[src/rtl/transport_arbiter.sv]
// Transport-window arbiter: grants bus or train (never both) while transport is open.
// Each grant is bounded by HOLD_CYC cycles and followed by GAP_CYC dead cycles.
module transport_arbiter #(
  parameter int HOLD_CYC = 4,
  parameter int GAP_CYC  = 1,
  parameter int CNT_W    = 8
) (
  input  logic             clk,
  input  logic             rst_n,
  input  logic             transport_req,
  input  logic             bus_req,
  input  logic             train_req,
  output logic             transport,
  output logic             bus,
  output logic             train,
  output logic [CNT_W-1:0] grant_cnt
);

  localparam int HW = (HOLD_CYC > 1) ? $clog2(HOLD_CYC) : 1;
  localparam int GW = (GAP_CYC  > 1) ? $clog2(GAP_CYC)  : 1;

  localparam logic [2:0] S_IDLE  = 3'd0;
  localparam logic [2:0] S_OPEN  = 3'd1;
  localparam logic [2:0] S_BUS   = 3'd2;
  localparam logic [2:0] S_TRAIN = 3'd3;
  localparam logic [2:0] S_GAP   = 3'd4;

  localparam logic [HW-1:0]    HOLD_LOAD = HW'(HOLD_CYC - 1);
  localparam logic [GW-1:0]    GAP_LOAD  = GW'(GAP_CYC - 1);
  localparam logic [CNT_W-1:0] CNT_ONE   = CNT_W'(1);

  logic [2:0]       state_q, state_d;
  logic [HW-1:0]    hold_q, hold_d;
  logic [GW-1:0]    gap_q, gap_d;
  logic             last_bus_q, last_bus_d;  // 1: bus held the most recent grant
  logic [CNT_W-1:0] grant_cnt_q, grant_cnt_d;

  // Unknown request levels count as "not requesting".
  logic treq, breq, rreq;
  assign treq = (transport_req === 1'b1);
  assign breq = (bus_req       === 1'b1);
  assign rreq = (train_req     === 1'b1);

  logic own_req;
  assign own_req = (state_q == S_BUS) ? breq : rreq;

  logic [CNT_W-1:0] grant_cnt_inc;
  assign grant_cnt_inc = (grant_cnt_q == '1) ? grant_cnt_q : grant_cnt_q + CNT_ONE;

  always_comb begin
    state_d     = state_q;
    hold_d      = hold_q;
    gap_d       = gap_q;
    last_bus_d  = last_bus_q;
    grant_cnt_d = grant_cnt_q;
    if (!treq) begin
      // Window closed: abandon any grant immediately, no gap.
      state_d = S_IDLE;
      hold_d  = '0;
      gap_d   = '0;
    end else begin
      case (state_q)
        S_IDLE: state_d = S_OPEN;
        S_OPEN: begin
          if (breq && (!rreq || !last_bus_q)) begin
            state_d     = S_BUS;
            hold_d      = HOLD_LOAD;
            last_bus_d  = 1'b1;
            grant_cnt_d = grant_cnt_inc;
          end else if (rreq) begin
            state_d     = S_TRAIN;
            hold_d      = HOLD_LOAD;
            last_bus_d  = 1'b0;
            grant_cnt_d = grant_cnt_inc;
          end
        end
        S_BUS, S_TRAIN: begin
          if (own_req && hold_q != '0) begin
            hold_d = hold_q - 1'b1;
          end else begin
            state_d = S_GAP;
            hold_d  = '0;
            gap_d   = GAP_LOAD;
          end
        end
        S_GAP: begin
          if (gap_q != '0) gap_d = gap_q - 1'b1;
          else             state_d = S_OPEN;
        end
        default: state_d = S_IDLE;
      endcase
    end
  end

  always_ff @(posedge clk or negedge rst_n) begin
    if (!rst_n) begin
      state_q     <= S_IDLE;
      hold_q      <= '0;
      gap_q       <= '0;
      last_bus_q  <= 1'b0;
      grant_cnt_q <= '0;
    end else begin
      state_q     <= state_d;
      hold_q      <= hold_d;
      gap_q       <= gap_d;
      last_bus_q  <= last_bus_d;
      grant_cnt_q <= grant_cnt_d;
    end
  end

  // Outputs decode registered state only, so reset clears them asynchronously.
  assign transport = (state_q != S_IDLE);
  assign bus       = (state_q == S_BUS);
  assign train     = (state_q == S_TRAIN);
  assign grant_cnt = grant_cnt_q;

`ifndef SYNTHESIS
  a_exclusive: assert property (@(posedge clk) disable iff (!rst_n)
    transport |-> !(bus && train));
  a_no_direct_swap: assert property (@(posedge clk) disable iff (!rst_n)
    bus |=> !train);
  a_no_direct_swap_t: assert property (@(posedge clk) disable iff (!rst_n)
    train |=> !bus);
`endif

endmodule

[config.mk]
export PLATFORM = ihp-sg13g2
export DESIGN_NAME = transport_arbiter
export DESIGN_NICKNAME = d
export VERILOG_FILES = /design/src/rtl/transport_arbiter.sv
export SDC_FILE = /design/constraint.sdc
export NUM_CORES = 1
export LEC_CHECK = 0
export BUFFER_PORTS_ARGS = -buffer_cell sg13g2_buf_2
export CELL_PAD_IN_SITES_DETAIL_PLACEMENT = 2
export CELL_PAD_IN_SITES_GLOBAL_PLACEMENT = 2
export CORE_MARGIN = 20
export CORE_UTILIZATION = 33
export CTS_BUF_LIST = sg13g2_buf_8
export CTS_CLUSTER_SIZE = 7
export DETAILED_ROUTE_END_ITERATION = 7
export PLACE_DENSITY_LB_ADDON = 0.1
export REMOVE_ABC_BUFFERS = 1
export SLEW_MARGIN = 20
export SYNTH_ARGS = -nofsm -noshare
export SYNTH_HDL_FRONTEND = slang
export SYNTH_SLANG_ARGS = --single-unit
[constraint.sdc]
create_clock -name clk -period 1.2 [get_ports clk]
set_clock_uncertainty 0.2 [all_clocks]
set_input_delay 0 -clock clk [delete_from_list [all_inputs] [get_ports clk]]
set_output_delay 0 -clock clk [all_outputs]
set_load 0.02 [all_outputs]
== After elaboration in Yosys (flattened, before gate mapping) ==
Index checks and enable logic that the tools add are counted.
Word-level totals
  bits in registers: 15
  input bits: 5
  output and inout bits: 11
  word-level logic and storage cells: 56
Cells by class
  add/subtract/negate cells: 3
  eq/ne operators: 13
  mux-type cells: 21
  reductions and logical operators: 14
Operators by type and width (count)
  2-to-1 mux 8 bit: 3
  2-to-1 mux 3 bit: 5
  one-hot mux 3 bit (4 select lines): 1
  adder 8 x 1 -> 8 bit (second input constant): 1
  == test 8 bit (second input constant): 1
  2-to-1 mux 2 bit: 4
  == test 3 x 2 -> 1 bit (second input constant): 2
  2-to-1 mux 1 bit: 6
  != test 3 x 1 -> 1 bit (second input constant): 2
  != test 3 bit (second input constant): 2
  AND reduction 3 bit: 2
  != test 4 bit (second input constant): 1
  one-hot mux 2 bit (2 select lines): 1
  AND reduction 2 bit: 2
  nonzero test 2 bit: 2
  == test 3 x 1 -> 1 bit (second input constant): 1
  == test 3 bit (second input constant): 1
  === test 1 bit (second input constant): 3
  zero test 3 bit: 1
  nonzero test 3 bit: 1
  logical AND 1 bit: 2
  zero test 1 bit: 2
  one-hot mux 1 bit (2 select lines): 1
  OR reduction 2 bit: 1
  other kinds (3): 3

== Depth between registers and ports, before layout ==
Gate-level depths: netlist of the first run.
  word-level depth: 7
  mapped depth: 4
  gate-level depth less buffers: 4

== Worst setup path before layout of the first run ==
OpenSTA, ideal clock, no wires.
  kind: register to register
  start: register grant_cnt_q[1] (netlist: grant_cnt[1])
  end: register grant_cnt_q[6] (netlist: grant_cnt[6])
  setup time: 0.122 ns
  arrival time: 0.977 ns
  required time: 0.878 ns
  path slack: -0.099 ns
  cell stages (with the launch flop): 5
  path buffers: 0
  clock period less this slack: 1.299 ns
  cells stage by stage: dfrbpq_1 -> nand4_1 -> nor4_2 -> and3_1 -> mux2_1
Between the ends
  longest elaborated chain between the ends: 4
  elaborated cells on any way between the ends: 5
  those cells by class: add/sub: 1; eq/ne: 1; mux: 3
RTL lines
  start: declaration: RTL line 36  | logic [CNT_W-1:0] grant_cnt_q, grant_cnt_d;
  start signal: assignment: RTL line 107  | grant_cnt_q <= grant_cnt_d;
  adder 8 x 1 -> 8 bit or == test 8 bit (tied branches): RTL line 48  | assign grant_cnt_inc = (grant_cnt_q == '1) ? grant_cnt_q : grant_cnt_q + CNT_ONE;
  2-to-1 mux 8 bit (*): RTL line 48
  2-to-1 mux 8 bit: RTL line 70  | end else if (rreq) begin
  2-to-1 mux 8 bit (*): RTL line 65  | if (breq && (!rreq || !last_bus_q)) begin
Mark *: on every way between the ends. The rest lies on a longest branch, timed or not. The select of a mux whose other input is x is not followed.
A chain may end at the register's enable or synchronous reset.

== Worst setup path after layout of the first run ==
  start: register grant_cnt_q[3] (netlist: grant_cnt[3])
  end: register grant_cnt_q[6] (netlist: grant_cnt[6])
Same word-level chain as after synthesis.

==> results.py, run 1 <==
metrics = {
    "synthesis": {
        "avgSynthCellArea_sq_um": 17.6,
        "syn-cell-area_sq_mm": 0.00130,
        "ys_ff_latch": 14,
        "synth_cell_type_count": 24,
        "yosysMostFrequentCell": "dfrbpq_1",
        "synth_flop_cell": "dfrbpq_1",
        "syn_inst": 74,
        "synth_seq_area_share": 0.528,
        "synthTopCellsByArea": "dfrbpq_1 (53%), mux2_1 (4.2%), o21ai_1 (4.2%)",
        "yosys_warnings": 1,
        "synth_top_cell_by_area": "dfrbpq_1",
        "ys_top_cells_by_count": "dfrbpq_1 (14), inv_1 (7), nand2_1 (6), nor2_1 (6), o21ai_1 (6)",
        "synth_top_area_share": 0.528,
    },
    "global_route": {
        "grt_max_degree": 9,
        "grt_use_metal3": 0.0626,
        "grt_use_metal2": 0.113,
        "grtUsagemetal4": 0,
        "grt_pass1_wl_mm": 4.78,
        "track_usage": 0.0423,
        "grt_pass1_vias": 716,
        "grt-busiest-layer": "Metal2",
        "antenna_found_initial": 0,
        "grt_overflow": 0,
    },
    "worst_setup_path": {
        "crit_buf_inv": 0,
        "cp_max_fo": 2,
        "start_kind": "flop",
        "critical-path-slowest-cell": "dfrbpq_1",
        "crit_required_ns": 1.01,
        "critical_path_class": "flop to flop",
        "path_delay_family": "simple AND/OR/NAND/NOR gates",
        "cp-end-kind": "flop",
        "crit_chain": "nand4_1 > nor4_2 > and3_1 > mux2_1",
        "crit_arrival_ns": 0.99,
        "max_stage_delay_ns": 0.18,
    },
    "run_status": {
        "violations": "hold timing",
        "status": "finished, violations left",
    },
    "layout": {
        "area_delta_synth_final_pct": 33.1,
        "num-fill-cells": 238,
        "final_cell_area_sq_mm": 0.00173,
        "nNetsFinal": 122,
        "drive_above_1_share": 0.217,
        "n_antenna_cell": 0,
    },
    "placement": {
        "place.detailed.hpwl_mm": 2.25,
        "placed_cell_area_sq_mm": 0.00154,
        "io_buffer_count": 15,
        "gp_congestion": 0.487,
    },
    "die": {
        "dieHeight_um": 103,
        "initial_core_util": 0.367,
        "tap_cells": 0,
        "core-area_sq_mm": 0.00354,
        "placementRows": 15,
        "boundaryPins": 16,
        "die_w_um": 103,
        "dieArea_sq_mm": 0.0106,
    },
    "worst_hold_path": {
        "min_path_type": "primary input to flop",
    },
    "detailed_routing": {
        "dr.pass1.iters": 2,
        "vias": 643,
        "wl_mm": 3.06,
        "drt_iter0_drc": 37,
        "viasPerCell": 5.59,
        "route.detailed.drc": 0,
        "wire_per_inst_um": 26.6,
        "ant_nets": 0,
    },
    "sta": {
        "drv_fanout": 0,
        "maxSlewViolCount": 0,
        "setup_viol": 0,
        "rsz0062_at_grt": "true",
        "holdWs_ns": -0.00462,
        "maxSlewHeadroom": 0.905,
        "max_freq_mhz": 851,
        "worst_pin_slew_ns": 0.239,
        "layout_min_cycle_time_ns": 1.18,
        "fin_crit_sh": 0.979,
        "hold_viol": 1,
    },
    "clock_tree": {
        "cts.reportedPaths.clkPinSlew_ns": 0.03,
        "tritoncts": "done",
        "cts_buffers": 3,
        "cts_root_buffer": "buf_8",
        "cts_sinks": 14,
        "clk_latency_ns": 0.13,
        "cts_max_level": 1,
        "cts_buffer_depth": 2,
    },
    "power": {
        "worst_ir_drop_vdd_mv": 7.42,
        "power_density_mw_per_mm2": 865,
        "p_leak_nw": 119,
    },
    "flow_run": {
        "drv_cap": 0,
    },
}
-- power by group --
| part | total [mW] | switching, mW | internal (mW) |
|---|---|---|---|
| Sequential | 0.822 | 0.0366 | 0.785 |
| Combinational | 0.387 | 0.215 | 0.171 |
| Clock | 0.286 | 0.102 | 0.184 |
-- layout make-up --
cell class / count / area (sq um) / share of cell area
flip-flops and latches: 14 / 686 / 0.397
multi-input cells: 53 / 575 / 0.333
repair buffers: 38 / 359 / 0.208
clock buffers: 3 / 70.8 / 0.0409
inverters: 7 / 38.1 / 0.0220
-- logic make-up after synthesis --
kind of cell           after synthesis  share of synthesized area
AO/OA/AOI/OAI                       13                      0.101
XOR/XNOR                             1                     0.0112
buffers and inverters                7                     0.0293
flip-flops                          14                      0.528
multiplexers                         4                     0.0573
AND/OR/NAND/NOR                     35                      0.274
-- per-layer routing --
layer / routed length [um] / vias up
Metal1: - / 350
Metal2: 1900 / 293
Metal3: 1170 / 0
Metal4: 0 / 0
Metal5: 0 / -
-- what timing repair did --
item,4_1_cts,5_1_grt
cloned,0,0
resized for setup,1,0
pin swaps,1,4
setup endpoints to repair,1,4
setup buffers,1,2
hold endpoints to repair,13,3
hold buffers,5,1
-- sequential cells by signal, indices dropped and copies added (netlist names) --
| register | count |
|---|---|
| state_q | 3 |
| last_bus_q | 1 |
| grant_cnt | 8 |
| hold_q | 2 |
-- worst reg2reg max path, stage delays in order, from the launching register on --
cell and delay, ns:
dfrbpq_1 0.18, nand4_1 0.17, nor4_2 0.17, and3_1 0.17
mux2_1 0.16
-- metrics by stage --
step	power, mW	cells	utilization	setup WS (ns)	TNS [ns]
floorplan	1.02	74	-	-0.0994	-0.140
CTS	1.50	112	0.480	0.00656	0
global route	1.57	115	0.489	-0.0397	-0.0842
finish	1.49	115	0.489	0.0246	0
global placement	1.18	103	0.434	0.0587	0
detailed placement	1.20	103	0.434	0.00752	0
-- cell usage in the layout, fill, tap and decap left out, types with 3 or more instances in the layout --
master / n
nor2_1: 6
dlygate4sd3_1: 6
nand2_1: 6
inv_1: 7
and3_1: 3
buf_8: 3
nand4_1: 4
buf_1: 16
mux2_1: 3
a21oi_1: 4
o21ai_1: 6
dfrbpq_1: 14
buf_2: 16
-- worst paths after layout --
kind	end	depth (start not counted)	slack (ns)	from
worst max register to register	grant_cnt[6]	4	0.02	grant_cnt[3]
min in group asynchronous	grant_cnt[7]	2	0.29	rst_n
worst min register to register	last_bus_q	2	0.10	last_bus_q
max in group asynchronous	state_q[1]	3	0.25	rst_n
worst min-delay path	state_q[0]	4	-0.005	transport_req
worst max-delay path	grant_cnt[6]	4	0.02	grant_cnt[3]
(Power assumes the default switching activity.)
==> run 2: changes to the inputs <==
--- a/config.mk
+++ b/config.mk
@@ -13,7 +13,7 @@
 export CTS_BUF_LIST = sg13g2_buf_8
 export CTS_CLUSTER_SIZE = 7
 export DETAILED_ROUTE_END_ITERATION = 7
-export PLACE_DENSITY_LB_ADDON = 0.1
+export PLACE_DENSITY_LB_ADDON = 0.12
 export REMOVE_ABC_BUFFERS = 1
 export SLEW_MARGIN = 20
 export SYNTH_ARGS = -nofsm -noshare
==> run 2 against run 1 <==
The run still ends with hold timing unresolved; combinational power down 1%; routed wire length down 8.2%; worst hold slack worse by 0.028 ns; cell count unchanged; utilization up 0.051 points; setup slack better by 0.033 ns; die area unchanged; fmax up 2.9%; critical path type unchanged; largest power group unchanged.
==> results.py, run 2 (same netlist as run 1, synthesis figures left out) <==
metrics = {
    "run_status": {
        "status": "finished, violations left",
        "violations": "hold timing",
    },
    "layout": {
        "area_delta_synth_final_pct": 33.2,
        "largest_register_ffs": 8,
        "mostFrequentLayoutCells": "buf_2 (16), buf_1 (16), dfrbpq_1 (13)",
        "final_cell_area_sq_mm": 0.00173,
        "regArea_sq_um": 688,
        "stdcell_count": 115,
        "drive_above_1_share": 0.226,
        "multi_input_area_sq_um": 575,
        "n_antenna_cell": 0,
        "postLayoutCoreUtil": 0.489,
        "nNetsFinal": 122,
        "num-fill-cells": 238,
    },
    "sta": {
        "holdWs_ns": -0.0328,
        "max_freq_mhz": 875,
        "drv_fanout": 0,
        "maxSlewViolCount": 0,
        "layout_min_cycle_time_ns": 1.14,
        "maxSlewHeadroom": 0.916,
        "hold_viol": 1,
        "setup_viol": 0,
        "rsz0062_at_grt": "true",
        "worst_pin_slew_ns": 0.210,
        "fin_crit_sh": 0.952,
    },
    "detailed_routing": {
        "viasPerCell": 5.31,
        "route.detailed.drc": 0,
        "vias": 611,
        "wire_per_inst_um": 24.4,
        "drt_iter0_drc": 26,
        "ant_nets": 0,
        "dr.pass1.iters": 3,
        "wl_mm": 2.81,
    },
    "power": {
        "power_mw": 1.49,
        "power_density_mw_per_mm2": 859,
        "worst_ir_drop_vdd_mv": 12.8,
        "p_leak_nw": 119,
    },
    "clock_tree": {
        "cts.reportedPaths.clkPinSlew_ns": 0.03,
        "cts_root_buffer": "buf_8",
        "cts_buffer_depth": 2,
        "clk_latency_ns": 0.13,
        "cts_buffers": 3,
        "cts_sinks": 14,
        "tritoncts": "done",
        "cts_max_level": 1,
    },
    "worst_setup_path": {
        "crit_required_ns": 1.01,
        "critical-path-slowest-cell": "dfrbpq_1",
        "start_kind": "flop",
        "crit_chain": "nand4_1 > nor4_2 > and3_1 > mux2_1",
        "cp_max_fo": 2,
        "cp-end-kind": "flop",
        "crit_arrival_ns": 0.95,
        "max_stage_delay_ns": 0.18,
        "critical_path_class": "flop to flop",
    },
    "placement": {
        "place.detailed.hpwl_mm": 2.20,
        "placed_cell_area_sq_mm": 0.00154,
        "dp_cells": 103,
        "io_buffer_count": 15,
        "gp_congestion": 0.483,
    },
    "global_route": {
        "track_usage": 0.0395,
        "grt_pass1_vias": 696,
        "antenna_found_initial": 0,
        "grt_max_degree": 9,
        "grt_overflow": 0,
        "grt_pass1_wl_mm": 4.52,
    },
    "die": {
        "dieArea_sq_mm": 0.0106,
        "die_w_um": 103,
        "tap_cells": 0,
        "dieHeight_um": 103,
        "boundaryPins": 16,
        "core-area_sq_mm": 0.00354,
        "initial_core_util": 0.367,
        "placementRows": 15,
    },
    "flow_run": {
        "drv_cap": 0,
    },
    "worst_hold_path": {
        "min_path_type": "primary input to flop",
    },
}
==> run 2: cell types whose count changed in the layout (fill, tap and decap cells not counted) <==
cell | before | now
dfrbpq_1 | 14 | 13
dfrbpq_2 | 0 | 1
==> run 2: critical path, delay by kind of cell, from the launching register on <==
kind | cells | cell delay, ns
multiplexers | 1 | 0.16
flip-flops | 1 | 0.18
AND/OR/NAND/NOR | 3 | 0.50
==> run 2: what timing repair did <==
item                                   4_1_cts  5_1_grt
resized for setup                            0        2
setup endpoints to repair                    0        5
endpoints found under the hold margin       13        3
setup buffers                                0        3
hold buffers                                 5        1
==> run 2: final cells by class <==
type                    instances  share of cell area
inverters                       7              0.0220
flip-flops and latches         14               0.397
multi-input cells              53               0.332
repair buffers                 38               0.208
clock buffers                   3              0.0409
==> run 2: power breakdown <==
part / internal [mW] / switching [mW]
clock: 0.184 / 0.0978
combinational: 0.174 / 0.208
sequential: 0.786 / 0.0366
==> run 2: path summary, 6_finish.rpt <==
check	slack, ns	cells after the start	end	start
setup / recovery	0.06	4	grant_cnt[6]	grant_cnt[1]
hold / removal	-0.03	4	state_q[0]	transport_req
setup reg to reg	0.06	4	grant_cnt[6]	grant_cnt[1]
hold reg to reg	0.09	2	last_bus_q	last_bus_q
max in group asynchronous	0.25	3	grant_cnt[2]	rst_n
min in group asynchronous	0.30	2	grant_cnt[7]	rst_n
==> run 2: per-layer routing <==
metal,routed length [um],global-route usage,up-vias
Metal2,1720,0.107,258
Metal5,0,0,-
Metal3,1090,0.0575,0
Metal1,-,-,353
Metal4,0,0,0
==> run 2: stage by stage <==
stage | worst slack (ns) | setup TNS [ns]
2_1_floorplan | -0.0994 | -0.140
3_3_place_gp | 0.0596 | 0
3_5_place_dp | 0.0112 | 0
4_1_cts | 0.00414 | 0
5_1_grt | -0.0277 | -0.0594
6_report | 0.0575 | 0
==> run 3: changes to the inputs <==
--- a/config.mk
+++ b/config.mk
@@ -13,8 +13,9 @@
 export CTS_BUF_LIST = sg13g2_buf_8
 export CTS_CLUSTER_SIZE = 7
 export DETAILED_ROUTE_END_ITERATION = 7
-export PLACE_DENSITY_LB_ADDON = 0.12
+export PLACE_DENSITY = 0.73
 export REMOVE_ABC_BUFFERS = 1
+export SKIP_LAST_GASP = 1
 export SLEW_MARGIN = 20
 export SYNTH_ARGS = -nofsm -noshare
 export SYNTH_HDL_FRONTEND = slang
==> run 3 against run 2 <==
The flow still finishes with violations (hold timing); critical path depth stayed put; die area stayed put; sequential share of layout area down 0.31 points; fmax is 0.87% lower; clock-buffer cell count is the same; via count is 3.4% higher; routed wire length increased by 3.2%; setup slack got worse by 0.010 ns; worst hold slack improved by 0.018 ns; cell count is 0.87% higher; global-route usage grew 0.16 points; total power is essentially flat.
==> results.py, run 3 (same netlist as run 1, synthesis figures left out) <==
metrics = {
    "clock_tree": {
        "cts_buffer_depth": 2,
        "cts_sinks": 14,
        "cts_buffers": 3,
        "clk_latency_ns": 0.13,
        "cts_max_level": 1,
        "tritoncts": "done",
        "cts.reportedPaths.clkPinSlew_ns": 0.03,
        "cts_root_buffer": "buf_8",
    },
    "die": {
        "die_w_um": 103,
        "core-area_sq_mm": 0.00354,
        "initial_core_util": 0.367,
        "dieArea_sq_mm": 0.0106,
        "placementRows": 15,
        "tap_cells": 0,
        "dieHeight_um": 103,
        "boundaryPins": 16,
    },
    "sta": {
        "maxSlewHeadroom": 0.907,
        "max_freq_mhz": 868,
        "drv_fanout": 0,
        "maxSlewViolCount": 0,
        "hold_viol": 1,
        "setup-tns-final_ns": 0,
        "rsz0062_at_grt": "true",
        "fin_crit_sh": 0.960,
        "layout_min_cycle_time_ns": 1.15,
        "worst_pin_slew_ns": 0.233,
        "holdWs_ns": -0.0144,
        "setup_viol": 0,
    },
    "global_route": {
        "antenna_found_initial": 0,
        "grt_max_degree": 9,
        "grt_pass1_vias": 697,
        "grt_use_metal3": 0.0589,
        "grt_pass1_wl_mm": 4.67,
        "grtUsagemetal4": 0,
        "grt-busiest-layer": "Metal2",
        "grt_use_metal2": 0.112,
        "track_usage": 0.0411,
        "grt_overflow": 0,
    },
    "worst_setup_path": {
        "cp-end-kind": "flop",
        "crit_chain": "nand4_1 > nor4_2 > and3_1 > mux2_1",
        "crit_required_ns": 1.01,
        "start_kind": "flop",
        "crit_buf_inv": 0,
        "reg2reg_from": "grant_cnt[0]",
        "r2r_slack_ns": 0.05,
        "path_delay_family": "simple AND/OR/NAND/NOR gates",
        "max_stage_delay_ns": 0.18,
        "worst_r2r_path_depth": 4,
        "critical_path_class": "flop to flop",
        "crit_arrival_ns": 0.96,
        "critical-path-slowest-cell": "dfrbpq_1",
        "cp_max_fo": 2,
        "rr_endpoint": "grant_cnt[6]",
    },
    "power": {
        "power_mw": 1.49,
        "worst_ir_drop_vdd_mv": 6.20,
        "power_density_mw_per_mm2": 855,
        "p_leak_nw": 119,
    },
    "detailed_routing": {
        "wl_metal2_mm": 1.81,
        "wire_per_inst_um": 25.0,
        "viasPerCell": 5.45,
        "vias": 632,
        "ant_nets": 0,
        "dr_wl_metal3_mm": 1.09,
        "route.detailed.drc": 0,
        "dr_wl_metal4_um": 0,
        "dr.pass1.iters": 3,
        "wl_mm": 2.90,
        "drt_iter0_drc": 31,
    },
    "worst_hold_path": {
        "min_to": "state_q[0]",
        "hold_start": "transport_req",
        "min_path_type": "primary input to flop",
        "whs_path_depth": 4,
    },
    "placement": {
        "io_buffer_count": 15,
        "gp_congestion": 0.484,
        "place.detailed.hpwl_mm": 2.30,
        "dp_cells": 103,
    },
    "layout": {
        "final_common_cell": "buf_2",
        "num-fill-cells": 237,
        "regArea_sq_um": 686,
        "stdcell_count": 116,
        "drive_above_1_share": 0.233,
        "area_delta_synth_final_pct": 33.9,
        "n_antenna_cell": 0,
        "nNetsFinal": 123,
        "mostFrequentLayoutCells": "buf_2 (18), buf_1 (15), dfrbpq_1 (14)",
        "multi_input_area_sq_um": 575,
        "largest_register_ffs": 8,
    },
    "run_status": {
        "violations": "hold timing",
        "status": "finished, violations left",
    },
    "flow_run": {
        "drv_cap": 0,
    },
}
run 3: cell types whose count changed in the layout (fill, tap and decap cells not counted):
cell	change
buf_1	-1
buf_2	+2
dfrbpq_1	+1
dfrbpq_2	-1
run 3: worst reg2reg max path: cells and delay by family, from the launching register on:
| family | cells | stage delay (ns) |
|---|---|---|
| mux | 1 | 0.16 |
| simple gates | 3 | 0.50 |
| flops | 1 | 0.18 |
run 3: cell type report:
class	count	share of cell area
Sequential cell	14	0.394
Multi-Input combinational cell	53	0.331
Timing Repair Buffer	39	0.213
Clock buffer	3	0.0407
Inverter	7	0.0219
run 3: worst max path at each step:
stage,endpoint,start,slack (ns),depth (start not counted)
floorplan,grant_cnt[6],grant_cnt[1],-0.1,4
global placement,grant_cnt[6],grant_cnt[3],0.06,4
detailed placement,grant_cnt[5],grant_cnt[3],0.01,5
CTS,grant_cnt[5],grant_cnt[1],0.01,5
global route,hold_q[0],state_q[0],-0.02,5
finish,grant_cnt[6],grant_cnt[0],0.05,4
run 3: what timing repair did:
action	in CTS	in global routing
setup buffers	0	4
hold buffers	5	1
gates resized for setup	0	2
endpoints found under the hold margin	13	1
endpoints found under the setup margin	0	6
run 3: power breakdown:
part | switching (mW) | internal, mW | total [mW]
logic | 0.212 | 0.170 | 0.382
registers | 0.0354 | 0.785 | 0.821
clock network | 0.100 | 0.184 | 0.285
total | 0.347 | 1.14 | 1.49
run 3: routing by layer:
metal | up-vias | part of all wire
Metal1 | 357 | -
Metal2 | 275 | 0.62
Metal3 | 0 | 0.38
Metal4 | 0 | 0
Metal5 | - | 0
run 3: metrics by stage:
step	setup slack, ns	utilization	cell area (sq um)
floorplan	-0.0994	-	1300
global placement	0.0587	0.434	1540
detailed placement	0.0110	0.434	1540
CTS	0.0139	0.477	1690
global route	-0.0156	0.492	1740
finish	0.0474	0.492	1740
